### src/rtl/result_demux.sv
// result_demux: return-path distributor for the VMU.
// Buffers result vectors in a 2-entry FIFO and offers the head entry to one
// of DEST_NUM destinations (one-hot out_valid, shared out_data). Beats whose
// destination index is out of range are dropped and counted.
// Ports:
//   clk, rst             clock (rising edge), asynchronous active-high reset
//   demux_en             enables input acceptance
//   in_valid/in_ready    input handshake; in_data is the vector, in_sel the destination
//   out_valid/out_ready  per-destination handshake; out_data is the head vector
//   drop_err             1-cycle pulse after an accepted beat with illegal in_sel
//   drop_cnt             saturating count of dropped beats
module result_demux #(
    parameter int unsigned DATA_W   = 16,
    parameter int unsigned OP_NUM   = 8,
    parameter int unsigned DEST_NUM = 6
) (
    input  logic                       clk,
    input  logic                       rst,
    input  logic                       demux_en,
    input  logic                       in_valid,
    output logic                       in_ready,
    input  logic [DATA_W*OP_NUM-1:0]   in_data,
    input  logic [2:0]                 in_sel,
    output logic [DEST_NUM-1:0]        out_valid,
    input  logic [DEST_NUM-1:0]        out_ready,
    output logic [DATA_W*OP_NUM-1:0]   out_data,
    output logic                       drop_err,
    output logic [7:0]                 drop_cnt
);

    localparam int unsigned VEC_W = DATA_W * OP_NUM;
    localparam int unsigned SEL_W = 3;

    localparam logic [1:0] EMPTY = 2'd0;
    localparam logic [1:0] ONE   = 2'd1;
    localparam logic [1:0] FULL  = 2'd2;

    logic [1:0]        state;
    logic [1:0]        state_n;
    logic              wr_ptr;
    logic              rd_ptr;
    logic              rd_ptr_n;
    logic [VEC_W-1:0]  mem_data [2];
    logic [SEL_W-1:0]  mem_sel  [2];

    logic              sel_legal;
    logic              accept;
    logic              push;
    logic              drop;
    logic              pop;
    logic [SEL_W-1:0]  head_sel_n;
    logic [VEC_W-1:0]  head_data_n;
    logic [DEST_NUM-1:0] out_valid_n;
    logic [VEC_W-1:0]  out_data_n;

    // Acceptance depends only on registered occupancy, never on out_ready.
    assign in_ready = demux_en & (state != FULL);

    // Handshake decode and next occupancy state.
    always_comb begin
        sel_legal = (32'(in_sel) < DEST_NUM);
        accept    = in_valid & in_ready;
        push      = accept & sel_legal;
        drop      = accept & ~sel_legal;
        pop       = |(out_valid & out_ready);
        state_n   = state;
        case (state)
            EMPTY: if (push) state_n = ONE;
            ONE: begin
                if (push && !pop)      state_n = FULL;
                else if (!push && pop) state_n = EMPTY;
            end
            FULL:  if (pop) state_n = ONE;
            default: state_n = EMPTY;
        endcase
    end

    // Next head: the beat being written this cycle becomes head when the
    // read pointer lands on the slot it is written to (empty push, or
    // push+pop with one entry buffered).
    always_comb begin
        rd_ptr_n    = rd_ptr ^ pop;
        head_sel_n  = mem_sel[rd_ptr_n];
        head_data_n = mem_data[rd_ptr_n];
        if (push && (wr_ptr == rd_ptr_n)) begin
            head_sel_n  = in_sel;
            head_data_n = in_data;
        end
        out_valid_n = '0;
        out_data_n  = out_data;
        if (state_n != EMPTY) begin
            out_valid_n = DEST_NUM'(1) << head_sel_n;
            out_data_n  = head_data_n;
        end
    end

    // FIFO state, pointers and registered outputs.
    always_ff @(posedge clk or posedge rst) begin
        if (rst) begin
            state     <= EMPTY;
            wr_ptr    <= 1'b0;
            rd_ptr    <= 1'b0;
            out_valid <= '0;
            out_data  <= '0;
        end else begin
            state     <= state_n;
            wr_ptr    <= wr_ptr ^ push;
            rd_ptr    <= rd_ptr_n;
            out_valid <= out_valid_n;
            out_data  <= out_data_n;
        end
    end

    // FIFO storage.
    always_ff @(posedge clk or posedge rst) begin
        if (rst) begin
            mem_data[0] <= '0;
            mem_data[1] <= '0;
            mem_sel[0]  <= '0;
            mem_sel[1]  <= '0;
        end else if (push) begin
            mem_data[wr_ptr] <= in_data;
            mem_sel[wr_ptr]  <= in_sel;
        end
    end

    // Drop reporting; counter saturates at 255.
    always_ff @(posedge clk or posedge rst) begin
        if (rst) begin
            drop_err <= 1'b0;
            drop_cnt <= '0;
        end else begin
            drop_err <= drop;
            if (drop && (drop_cnt != 8'hFF)) begin
                drop_cnt <= drop_cnt + 8'd1;
            end
        end
    end

endmodule
### config.mk
export PLATFORM = ihp-sg13g2
export DESIGN_NAME = result_demux
export DESIGN_NICKNAME = d
export VERILOG_FILES = /design/src/rtl/result_demux.sv
export SDC_FILE = /design/constraint.sdc
export NUM_CORES = 1
export LEC_CHECK = 0
export ABC_AREA = 1
export ABC_CLOCK_PERIOD_IN_PS = 17150
export BUFFER_PORTS_ARGS = -buffer_cell sg13g2_buf_2
export CORE_ASPECT_RATIO = 0.5
export CORE_UTILIZATION = 55
export DETAILED_ROUTE_END_ITERATION = 12
export PLACE_DENSITY = 0.78
export SKIP_LAST_GASP = 1
export SYNTH_ARGS = -nofsm -noshare
export SYNTH_HDL_FRONTEND = slang
export SYNTH_SLANG_ARGS = --single-unit
export TNS_END_PERCENT = 100
### constraint.sdc
create_clock -name clk -period 17.15 [get_ports clk]
set_input_delay 3.43 -clock clk [delete_from_list [all_inputs] [get_ports clk]]
set_output_delay 3.43 -clock clk [all_outputs]
set_load 0.01 [all_outputs]
# After elaboration in Yosys (flattened, before gate mapping)
# Index checks and enable logic that the tools add are counted.
dict set report totals {
  latch_bits 0
  rom_bits 0
  memories 0
  out_inout_bits 144
  wordCells 62
  ramBits 0
  register_bits 409
  in_bits 141
}
dict set report classes {
  bitwise_logic 10
  multipliers 0
  n_addsub 1
  order_cmp 4
  reduce_logical 10
  n_div 0
  muxes 20
  n_eq_ne 5
  n_shift 1
}
# cell count
set op_table {}
lappend op_table {{128-bit two-way mux} 5}
lappend op_table {{256-bit bitwise mux} 1}
lappend op_table {{128-bit demux with 1-bit select} 1}
lappend op_table {{3-bit two-way mux} 5}
lappend op_table {{8-bit by 1-bit adder with 8-bit output (second input constant)} 1}
lappend op_table {{2-bit two-way mux} 4}
lappend op_table {{8-bit != test (second input constant)} 1}
lappend op_table {{6-bit AND} 1}
lappend op_table {{6-bit bitwise mux} 1}
lappend op_table {{6-bit two-way mux} 1}
lappend op_table {{2-bit case mux with 3 select lines} 1}
lappend op_table {{6-bit OR reduction} 1}
lappend op_table {{1-bit by 3-bit << shifter with 6-bit output (first input constant)} 1}
lappend op_table {{1-bit logical AND} 5}
lappend op_table {{1-bit AND} 4}
lappend op_table {{2-bit greater-or-equal comparator (second input constant)} 2}
lappend op_table {{1-bit NOT with 2-bit output} 2}
lappend op_table {{3-bit demux with 1-bit select} 1}
lappend op_table {{3-bit less-than comparator (second input constant)} 1}
lappend op_table {{2-bit by 1-bit == test with 1-bit output (second input constant)} 1}
lappend op_table {{2-bit == test (second input constant)} 1}
lappend op_table {{1-bit logical NOT} 2}
lappend op_table {{2-bit logical NOT} 1}
lappend op_table {{2-bit by 1-bit less-than comparator with 1-bit output (second input constant)} 1}
lappend op_table {{5 further kinds} 6}

# Logic depth before layout (Yosys ltp)
# Gate-level depths: netlist of the first run.
dict set report depth {
  ltp_word 11
  mapped_depth 15
  mapped_depth_nobuf 12
}

# Worst setup path before layout of the first run
# Ideal clock, no wire load.
dict set report synth_path {
  kind {input -> output}
  from {in demux_en}
  to {out in_ready}
  cell_stages 2
  required_ns 13.720
  arrival_ns 3.539
  n_path_buf 0
  path_slack_ns 10.181
  path_cell_list {inv_1 a21oi_2}
}
dict set report synth_between {
  elab_chain_cells 1
}
# item line
set synth_lines {}
lappend synth_lines {{start, declared} 19} ;# input logic demux_en,
lappend synth_lines {{1-bit AND} 57} ;# assign in_ready = demux_en & (state != FULL);
lappend synth_lines {{end, declared} 21} ;# output logic in_ready,
# No other way between the ends.

# Worst setup path after layout of the first run
# Ends and elaborated chain as after synthesis.

==> metrics.md, run 1 <==
| Metric | Value |
|---|---|
| Antenna diode count | `0` |
| CTS tree | `done` |
| Post-synthesis sequential area ratio | `55.54%` |
| Hpwl dp | `52.34 mm` |
| Compound-Gate Fraction of Synth Area | `10.21%` |
| Hold Crit Class | `reg2reg` |
| Vias in the first global route | `16,342` |
| Root buf cell | `buf_16` |
| WL/cell | `24.91 um` |
| Fmax | `0.1406 GHz` |
| Core area | `64,300 um^2` |
| Slew HR | `87.34%` |
| Clock sink total | `409` |
| Share of total power in combinational logic | `33.5%` |
| CTS H-tree depth | `3` |
| WL Metal2 | `40.02 mm` |
| Chip Height | `216.1 um` |
| Post-DRT Antenna Nets | `0` |
| Vias | `16,152` |
| Crit. End Element | `primary output` |
| Post-CTS Resized | `0` |
| # DRC | `0` |
| CP startpoint | `demux_en` |
| Post-place setup slack | `10.04 ns` |
| Syn_area_per_cell | `16.11 um^2` |
| Post-synthesis cell count | `2,239` |
| Metal3 wire len | `26.07 mm` |
| Total Power | `4400 uW` |
| Slowest cell delay on critical path | `0.10 ns` |
| Total GRT Usage | `9.960%` |
| Clock slew at reported path FFs | `0.02 ns` |
| Clk Latency, worst-skew pair | `0.29 ns` |
| Clock Tree Buf Depth | `3` |
| Hold Worst Slack | `0.2863 ns` |
| Period utilisation layout | `41.47%` |
| Top delay family on crit path | `buffers and inverters` |
| # Max-Cap Violations | `0` |
| Unrepaired setup endpoints after global routing | `no` |
| Status | `completed` |
| Count of cell types in the netlist | `22` |
| Syn nets | `2,380` |
| Hold wc startpoint | `mem_data[229]` |
| Num rows | `47` |
| Die area | `85,840 um^2` |
| Tmin final | `7.113 ns` |
| Final Max Tran Viols | `0` |
| Cell repeated most along the worst path | `buf_2` |
| Least-Margin Pin Slew | `0.3175 ns` |
| First-pass GRT wire length | `107.2 mm` |
| Number of well taps | `0` |
| Cell taking the most area after synthesis | `dfrbpq_1` |
| Total congestion overflow | `0` |
| Worst path buffer plus inverter count | `3` |
| Vias per inst | `5.936` |
| Initial Utilization | `56.11%` |
| CP max-delay cell | `buf_2` |
| Max-fanout violation count | `0` |
| Clock group share of total power | `19.2%` |
| Most common cell in the synthesized netlist | `nand2_1` |
| Switching share of power | `30.11%` |
| Pin count of the biggest net entering global routing | `9` |
| Final WS setup | `10.04 ns` |
| Accumulated negative setup slack | `0 ns` |
| Worst-path fanout max | `2` |
| Part of the power in registers | `47.3%` |
| CTS Buf Count | `61` |
| CP Data Arrival Time | `3.68 ns` |
| XOR/XNOR Fraction of Synth Area | `0.2012%` |
| Synth Register Bits | `409` |
| Metal4 WL post-DR | `1.671 mm` |
| Final Wtd Congestion | `0.4807` |
| Critical path type | `in2out` |
| PD cells | `107.0 nW/um^2` |
| Detailed Route WL | `67.77 mm` |
| Post-synth top cells | `nand2_1, dfrbpq_1, o21ai_1` |
| Startpoint Class | `input port` |
| Post-CTS Setup Bufs | `0` |
| Synth top area share | `55.54%` |
| Int Pwr | `3074 uW` |
| # setup viols final | `0` |
| VDD IR-drop max | `4.676 mV` |
| # IOs | `285` |
| Required time of the worst setup path | `13.72 ns` |
| Worst-case clock skew | `0.005327 ns` |
| Largest cells by area after synthesis | `dfrbpq_1, nand2_1, o21ai_1` |
| Reg2reg start | `state[0]` |
| Worst path cell trace | `buf_2 -> inv_1 -> a21oi_2 -> buf_2` |
| CTS Hold Bufs | `0` |
| Largest family of logic cells by synthesized area | `simple AND/OR/NAND/NOR gates` |
| NetSw | `1325 uW` |
| Initial antenna violation count | `0` |
| Initial DRC Count | `831` |
| Synth Warn # | `1` |
| I/O Buffers | `284` |
| First-pass DRT Iterations | `4` |
| Cell area after synthesis | `36,080 um^2` |
| Layout area overhead | `14.03%` |
| Share of cells above drive strength 1 | `13.38%` |
| Layout Nets | `2,858` |
| Simple-Gate Fraction of Synth Area | `24.32%` |
| Post-synthesis mux area share | `0%` |
| Leak | `1.716 uW` |
| Prevailing post-synth register cell | `dfrbpq_1` |
| Reg2reg setup slack | `14.71 ns` |
| Count of final hold-check violations | `0` |
| Die Width | `397.2 um` |
## placed cells by master (no fill, tap or decap), types with 2 or more instances in the layout
master	instances
a21oi_1	6
inv_4	2
nor2_1	10
o21ai_1	397
a21oi_2	2
nand2b_1	130
nand3_1	269
buf_16	66
xor2_1	2
xnor2_1	3
buf_1	297
nand2_1	677
buf_2	284
dfrbpq_1	409
nand2_2	8
inv_1	151
nor3_1	3
nor2b_1	3
## state kept, by name (all words and copies together), names as in the netlist
| name | cells |
|---|---|
| drop_cnt | 8 |
| drop_err | 1 |
| mem_data | 256 |
| mem_sel | 6 |
| out_data | 128 |
| out_valid | 6 |
| rd_ptr | 1 |
| state | 2 |
| wr_ptr | 1 |
## area by class of cell
type | instances | area (um^2)
Timing Repair Buffer | 581 | 4732
Clock buffer | 66 | 2994
Clock inverter | 1 | 5.443
Fill cell | 3215 | 23160
Inverter | 152 | 838.3
Sequential cell | 409 | 20040
Multi-Input combinational cell | 1512 | 12530
## final timing paths
check                                end  cells past startpoint
hold / removal             mem_data[229]                      2
max in group asynchronous  mem_data[241]                      9
setup / recovery                in_ready                      4
min in group asynchronous   out_data[51]                      2
setup reg to reg            out_data[37]                     15
hold reg to reg            mem_data[229]                      2
## metal layers
| metal | track usage, % | share of wire (%) |
|---|---|---|
| Metal2 | 26.84 | 59 |
| Metal3 | 14.23 | 38 |
| Metal4 | 0.08825 | 2.5 |
| Metal5 | 0 | 0.012 |
## logic make-up after synthesis
family	after synthesis
AOI/OAI and AO/OA	405
and+or+nand+nor	1102
DFF	409
xor gates and xnor gates	5
buffers and inverters	318
## metrics by stage
step	utilization, %	cells	cell area [um^2]
4_1_cts	63.98	2721	41140
3_5_place_dp	59.31	2654	38140
3_3_place_gp	59.31	2654	38140
6_report	63.98	2721	41140
2_1_floorplan	-	2239	36080
5_1_grt	63.98	2721	41140
## worst register-to-register path: cells and delay by family, from the launching register on
family,cells,stage delay (ns)
AOI/OAI and AO/OA,2,0.17
buffers and inverters,9,1.61
DFF,1,0.19
and+or+nand+nor,4,0.35
## power groups by stage
stage	Sequential [uW]	Clock, uW	Combinational [uW]
global route	2110	882	1660
finish	2080	843	1470
detailed placement	2090	0	1470
CTS	2080	848	1480
floorplan	2130	0	1260
global placement	2080	0	1420
No activity file was read; power rests on OpenSTA's default activity.
==> inputs of run 2 (changes only) <==
ABC_CLOCK_PERIOD_IN_PS = 7100   (was 17150)
clock period = 7.1 ns   (was 17.15 ns; I/O delays follow)
==> metrics.md, run 2 (synthesis results as in run 1) <==
| Metric | Value |
|---|---|
| Status | `completed (unchanged)` |
| Required time of the worst setup path | `7.26 ns (was 13.72 ns)` |
| Die area | `85,840 um^2 (unchanged)` |
| First-pass GRT wire length | `109.8 mm (was 107.2 mm)` |
| Initial Utilization | `56.11% (unchanged)` |
| Pin count of the biggest net entering global routing | `9 (unchanged)` |
| # IOs | `285 (unchanged)` |
| Most frequent cells in the layout | `nand2_1, dfrbpq_1, o21ai_1 (unchanged)` |
| FILL cells | `3,194 (was 3,215)` |
| Hold Path Stages | `2 (unchanged)` |
| Initial DRC Count | `845 (was 831)` |
| Part of the power in registers | `47.4% (was 47.3%)` |
| Reg with most FFs | `mem_data (unchanged)` |
| R2R depth | `13 (was 15)` |
| Least-Margin Pin Slew | `0.2868 ns (was 0.3175 ns)` |
| Crit. End Element | `flip-flop (was primary output)` |
| Hold Worst Slack | `0.2830 ns (was 0.2863 ns)` |
| Initial antenna violation count | `0 (unchanged)` |
| Number of well taps | `0 (unchanged)` |
| Final Util | `63.94% (was 63.98%)` |
| Accumulated negative setup slack | `0 ns (unchanged)` |
| Reg2Reg Capture Point | `out_data[20] (was out_data[37])` |
| Die Width | `397.2 um (unchanged)` |
| Clock slew at reported path FFs | `0.02 ns (about the same)` |
| CP max-delay cell | `buf_1 (was buf_2)` |
| # setup viols final | `0 (unchanged)` |
| Clock Tree Buf Depth | `3 (unchanged)` |
| Metal3 wire len | `27.18 mm (was 26.07 mm)` |
| Hold wc startpoint | `mem_data[246] (was mem_data[229])` |
| Layout area overhead | `13.95% (was 14.03%)` |
| Layout Cells excl Fill | `2,717 (was 2,721)` |
| WHS Endpoint | `mem_data[246] (was mem_data[229])` |
| Root buf cell | `buf_16 (unchanged)` |
| Critical path type | `in2reg (was in2out)` |
| Count of final hold-check violations | `0 (unchanged)` |
| CTS tree | `done (unchanged)` |
| Final Wtd Congestion | `0.4804 (was 0.4807)` |
| Worst path buffer plus inverter count | `9 (was 3)` |
| Top flop regs | `mem_data x256, out_data x128, drop_cnt x8 (unchanged)` |
| Period utilisation layout | `46.69%` |
| Share of cells above drive strength 1 | `13.43% (was 13.38%)` |
| Vias | `16,381 (was 16,152)` |
| Most common cell after layout, fill and taps aside | `nand2_1 (unchanged)` |
| Vias in the first global route | `16,546 (was 16,342)` |
| Clk Latency, worst-skew pair | `0.28 ns (was 0.29 ns)` |
| Post-DRT Antenna Nets | `0 (unchanged)` |
| Total Power | `10,640 uW (was 4400 uW)` |
| WL/cell | `25.55 um (was 24.91 um)` |
| Hold Crit Class | `reg2reg (unchanged)` |
| Tmin final | `3.315 ns` |
| Reg2reg setup slack | `4.76 ns (was 14.71 ns)` |
| Cell repeated most along the worst path | `buf_1 (was buf_2)` |
| CTS H-tree depth | `3 (unchanged)` |
| VDD IR-drop max | `6.407 mV (was 4.676 mV)` |
| Detailed Route WL | `69.41 mm (was 67.77 mm)` |
| First-pass DRT Iterations | `5 (was 4)` |
| Num rows | `47 (unchanged)` |
| Vias per inst | `6.029 (was 5.936)` |
| Placed Cells | `2,650 (was 2,654)` |
| Post-CTS Setup Bufs | `0 (unchanged)` |
| CTS Hold Bufs | `0 (unchanged)` |
| Worst-path fanout max | `8 (was 2)` |
| Switching share of power | `30.28% (was 30.11%)` |
| Share of total power in combinational logic | `33.5% (about the same)` |
| Fmax | `0.3016 GHz` |
| # DRC | `0 (unchanged)` |
| CTS Buf Count | `61 (unchanged)` |
| Worst path cell trace | `buf_2 -> inv_1 -> a21oi_2 -> nand2_2 -> a21oi_2 -> buf_1 -> buf_1 -> buf_1 -> buf_1 -> buf_1 -> buf_1 -> buf_1 -> nand3_1 -> nand3_1 -> nand2_1 (was buf_2 -> inv_1 -> a21oi_2 -> buf_2)` |
| Top delay family on crit path | `buffers and inverters (unchanged)` |
| WL Metal2 | `40.05 mm (was 40.02 mm)` |
| Startpoint Class | `input port (unchanged)` |
| Antenna diode count | `0 (unchanged)` |
| Slowest cell delay on critical path | `0.21 ns (was 0.10 ns)` |
| Final Max Tran Viols | `0 (unchanged)` |
| Total congestion overflow | `0 (unchanged)` |
| # Max-Cap Violations | `0 (unchanged)` |
| Max-fanout violation count | `0 (unchanged)` |
| Core area | `64,300 um^2 (unchanged)` |
| Post-CTS Resized | `0 (unchanged)` |
| Total GRT Usage | `10.22% (was 9.960%)` |
| Layout Nets | `2,854 (was 2,858)` |
| Unrepaired setup endpoints after global routing | `no (unchanged)` |
| I/O Buffers | `284 (unchanged)` |
| PD cells | `258.8 nW/um^2 (was 107.0 nW/um^2)` |
| Hpwl dp | `53.79 mm (was 52.34 mm)` |
| Reg2reg start | `state[1] (was state[0])` |
| Worst-case clock skew | `0.008201 ns (was 0.005327 ns)` |
| Leak | `1.720 uW (was 1.716 uW)` |
| Metal4 WL post-DR | `2.173 mm (was 1.671 mm)` |
| Largest register FFs | `256 (unchanged)` |
| Slew HR | `88.56% (was 87.34%)` |
| CP Data Arrival Time | `3.48 ns (was 3.68 ns)` |
| NetSw | `3222 uW (was 1325 uW)` |
| Chip Height | `216.1 um (unchanged)` |
| Clock group share of total power | `19.1% (was 19.2%)` |
| Int Pwr | `7417 uW (was 3074 uW)` |
| Clock sink total | `409 (unchanged)` |
run 2: cell types whose count changed in the layout (fill, tap and decap cells not counted):
cell	delta
inv_1	-1
inv_2	+1
buf_1	-4
run 2: power by group through the flow:
stage                     Clock, uW  Sequential [uW]  Combinational [uW]
final                          2030             5040                3570
after detailed placement          0             5060                3540
after global placement            0             5040                3430
after floorplan                   0             5080                3050
after global routing           2130             5110                4020
after CTS                      2040             5040                3570
run 2: worst max path at each step:
stage / start / endpoint / slack [ns] / cells after the start
floorplan: rst / drop_cnt[0] / 2.01 / 1
global placement: demux_en / out_data[22] / 3.71 / 15
detailed placement: demux_en / out_data[20] / 3.60 / 15
CTS: demux_en / out_data[20] / 3.87 / 15
global route: demux_en / out_data[22] / 3.67 / 15
finish: demux_en / out_data[20] / 3.78 / 15
run 2: metal layers:
| layer | track usage (%) | vias up | part of all wire (%) |
|---|---|---|---|
| Metal3 | 14.79 | 382 | 39 |
| Metal1 | - | 8497 | - |
| Metal5 | 0 | - | 0.014 |
| Metal4 | 0.2648 | 2 | 3.1 |
| Metal2 | 27.14 | 7500 | 58 |
run 2: final cells by class:
cell class,instances,area (um^2),share of cell area (%)
Sequential cell,409,20040,48.74
Clock inverter,1,5.443,0.01324
Inverter,152,840.1,2.043
Timing Repair Buffer,577,4703,11.44
Multi-Input combinational cell,1512,12530,30.48
Clock buffer,66,2994,7.282
run 2: per-stage QoR:
step	setup WS, ns	cell area (um^2)
after detailed placement	3.605	38110
after global routing	3.669	41110
final	3.785	41110
after CTS	3.874	41110
after floorplan	2.007	36080
after global placement	3.713	38110
run 2: tightest hold or removal path, cell delays in order (launching register included):
cell and delay [ns]:
dfrbpq_1 0.17, nand2_1 0.04, o21ai_1 0.04
==> inputs of run 3 (changes only) <==
ABC_CLOCK_PERIOD_IN_PS = 3000   (was 7100)
CORE_UTILIZATION = 52   (was 55)
PLACE_DENSITY = 0.77   (was 0.78)
clock period = 3 ns   (was 7.1 ns; I/O delays follow)
==> metrics.md, run 3 (synthesis results as in run 1) <==
| Metric | Value |
|---|---|
| Status | `completed (unchanged)` |
| Layout Cells excl Fill | `2,748 (was 2,717)` |
| CTS H-tree depth | `3 (unchanged)` |
| Count of final hold-check violations | `0 (unchanged)` |
| Clock Tree Buf Depth | `3 (unchanged)` |
| Post-DRT Antenna Nets | `0 (unchanged)` |
| Least-Margin Pin Slew | `0.2991 ns (was 0.2868 ns)` |
| Tmin final | `2.059 ns` |
| I/O Buffers | `284 (unchanged)` |
| Slew HR | `88.07% (was 88.56%)` |
| Cell repeated most along the worst path | `buf_1 (unchanged)` |
| CP Data Arrival Time | `2.22 ns (was 3.48 ns)` |
| Unrepaired setup endpoints after global routing | `no (unchanged)` |
| Num rows | `48 (was 47)` |
| Top delay family on crit path | `buffers and inverters (unchanged)` |
| FILL cells | `3,444 (was 3,194)` |
| # DRC | `0 (unchanged)` |
| Design Area, Final | `41,390 um^2 (was 41,110 um^2)` |
| Die area | `90,160 um^2 (was 85,840 um^2)` |
| # Max-Cap Violations | `0 (unchanged)` |
| Hold Crit Class | `reg2reg (unchanged)` |
| Layout Nets | `2,885 (was 2,854)` |
| Core area | `67,500 um^2 (was 64,300 um^2)` |
| CTS tree | `done (unchanged)` |
| Placed cell areas | `38,390 um^2 (was 38,110 um^2)` |
| Top flop regs | `mem_data x256, out_data x128, drop_cnt x8 (unchanged)` |
| Placed Cells | `2,681 (was 2,650)` |
| Vias in the first global route | `16,397 (was 16,546)` |
| Most frequent cells in the layout | `nand2_1, dfrbpq_1, o21ai_1 (unchanged)` |
| Pin count of the biggest net entering global routing | `9 (unchanged)` |
| PD cells | `611.2 nW/um^2 (was 258.8 nW/um^2)` |
| Number of well taps | `0 (unchanged)` |
| WL/cell | `25.24 um (was 25.55 um)` |
| Clock slew at reported path FFs | `0.02 ns (about the same)` |
| Vias per inst | `5.908 (was 6.029)` |
| Root buf cell | `buf_16 (unchanged)` |
| Crit. End Element | `flip-flop (unchanged)` |
| Slowest cell delay on critical path | `0.26 ns (was 0.21 ns)` |
| Vias | `16,235 (was 16,381)` |
| Final Wtd Congestion | `0.4701 (was 0.4804)` |
| Worst path cell trace | `buf_2 -> inv_1 -> a21oi_2 -> nand2_2 -> a21oi_2 -> buf_1 -> buf_1 -> buf_1 -> buf_1 -> buf_1 -> nand3_1 -> nand3_1 -> nand2_1 (was buf_2 -> inv_1 -> a21oi_2 -> nand2_2 -> a21oi_2 -> buf_1 -> buf_1 -> buf_1 -> buf_1 -> buf_1 -> buf_1 -> buf_1 -> nand3_1 -> nand3_1 -> nand2_1)` |
| Hold Worst Slack | `0.2840 ns (was 0.2830 ns)` |
| Worst path buffer plus inverter count | `7 (was 9)` |
| Total congestion overflow | `0 (unchanged)` |
| CP max-delay cell | `buf_1 (unchanged)` |
| Post-CTS Resized | `0 (unchanged)` |
| Share of cells above drive strength 1 | `13.86% (was 13.43%)` |
| CTS Hold Bufs | `0 (unchanged)` |
| Leak | `1.906 uW (was 1.720 uW)` |
| Critical path type | `in2reg (unchanged)` |
| Detailed Route WL | `69.37 mm (was 69.41 mm)` |
| Initial Utilization | `53.45% (was 56.11%)` |
| Clock sink total | `409 (unchanged)` |
| Max-fanout violation count | `0 (unchanged)` |
| Antenna diode count | `0 (unchanged)` |
| VDD IR-drop max | `15.10 mV (was 6.407 mV)` |
| Final Max Tran Viols | `0 (unchanged)` |
| Initial DRC Count | `766 (was 845)` |
| Reg with most FFs | `mem_data (unchanged)` |
| Required time of the worst setup path | `3.16 ns (was 7.26 ns)` |
| Total GRT Usage | `9.764% (was 10.22%)` |
| # IOs | `285 (unchanged)` |
| Most common cell after layout, fill and taps aside | `nand2_1 (unchanged)` |
| Accumulated negative setup slack | `0 ns (unchanged)` |
| Hpwl dp | `53.70 mm (was 53.79 mm)` |
| Fmax | `0.4856 GHz` |
| CTS Buf Count | `61 (unchanged)` |
| Largest register FFs | `256 (unchanged)` |
| Worst-path fanout max | `8 (unchanged)` |
| Worst-case clock skew | `0.006474 ns (was 0.008201 ns)` |
| Chip Height | `221.3 um (was 216.1 um)` |
| # setup viols final | `0 (unchanged)` |
| First-pass DRT Iterations | `5 (unchanged)` |
| Post-CTS Setup Bufs | `0 (unchanged)` |
| Layout area overhead | `14.72% (was 13.95%)` |
| Clk Latency, worst-skew pair | `0.28 ns (about the same)` |
| Initial antenna violation count | `0 (unchanged)` |
| First-pass GRT wire length | `108.7 mm (was 109.8 mm)` |
| Startpoint Class | `input port (unchanged)` |
| Period utilisation layout | `68.64%` |
| Die Width | `407.5 um (was 397.2 um)` |
-- run 3: cell types whose count changed in the layout (fill, tap and decap cells not counted) --
cell	change
inv_4	+1
buf_4	+1
buf_8	+1
buf_1	+15
inv_2	-1
buf_2	+14
-- run 3: per-layer routing --
metal / routed length (um) / up-vias / GRT usage (%)
Metal5: 4 / - / 0
Metal4: 1788 / 2 / 0.1186
Metal3: 26840 / 297 / 14.20
Metal2: 40740 / 7371 / 26.01
Metal1: - / 8565 / -
-- run 3: path summary, 6_finish.rpt --
kind	depth (start not counted)	end	slack, ns	from
worst max register to register	12	out_data[41]	1.10	state[0]
worst min-delay path	2	mem_data[206]	0.28	mem_data[206]
max in group asynchronous	6	mem_data[78]	1.41	rst
min in group asynchronous	3	mem_data[158]	0.75	rst
worst min register to register	2	mem_data[206]	0.28	mem_data[206]
worst max-delay path	13	out_data[41]	0.94	demux_en
-- run 3: area by class of cell --
| type | count | area (um^2) | area share [%] |
|---|---|---|---|
| clock buffer | 66 | 2994 | 7.233 |
| clock inverter | 1 | 5.443 | 0.01315 |
| multi-input combinational | 1512 | 12530 | 30.28 |
| inverter | 152 | 843.7 | 2.038 |
| sequential | 409 | 20040 | 48.41 |
| timing repair buffer | 608 | 4977 | 12.02 |
-- run 3: where the power goes --
| part | internal, uW | switching, uW |
|---|---|---|
| clock | 3200 | 1600 |
| sequential | 11100 | 807 |
| combinational | 3350 | 5240 |
-- run 3: worst min-delay path: cells and delay by family, from the launching register on --
| family | cells | cell delay [ns] |
|---|---|---|
| compound gates | 1 | 0.04 |
| flops | 1 | 0.17 |
| simple gates | 1 | 0.04 |
-- run 3: metrics by stage --
stage / setup slack [ns] / power, uW / utilization (%)
2_1_floorplan: 0.4272 / 19180 / -
4_1_cts: 1.021 / 25360 / 61.32
3_5_place_dp: 0.6987 / 20490 / 56.88
3_3_place_gp: 0.7291 / 20200 / 56.88
6_report: 0.9407 / 25300 / 61.32
5_1_grt: 0.8589 / 26780 / 61.32
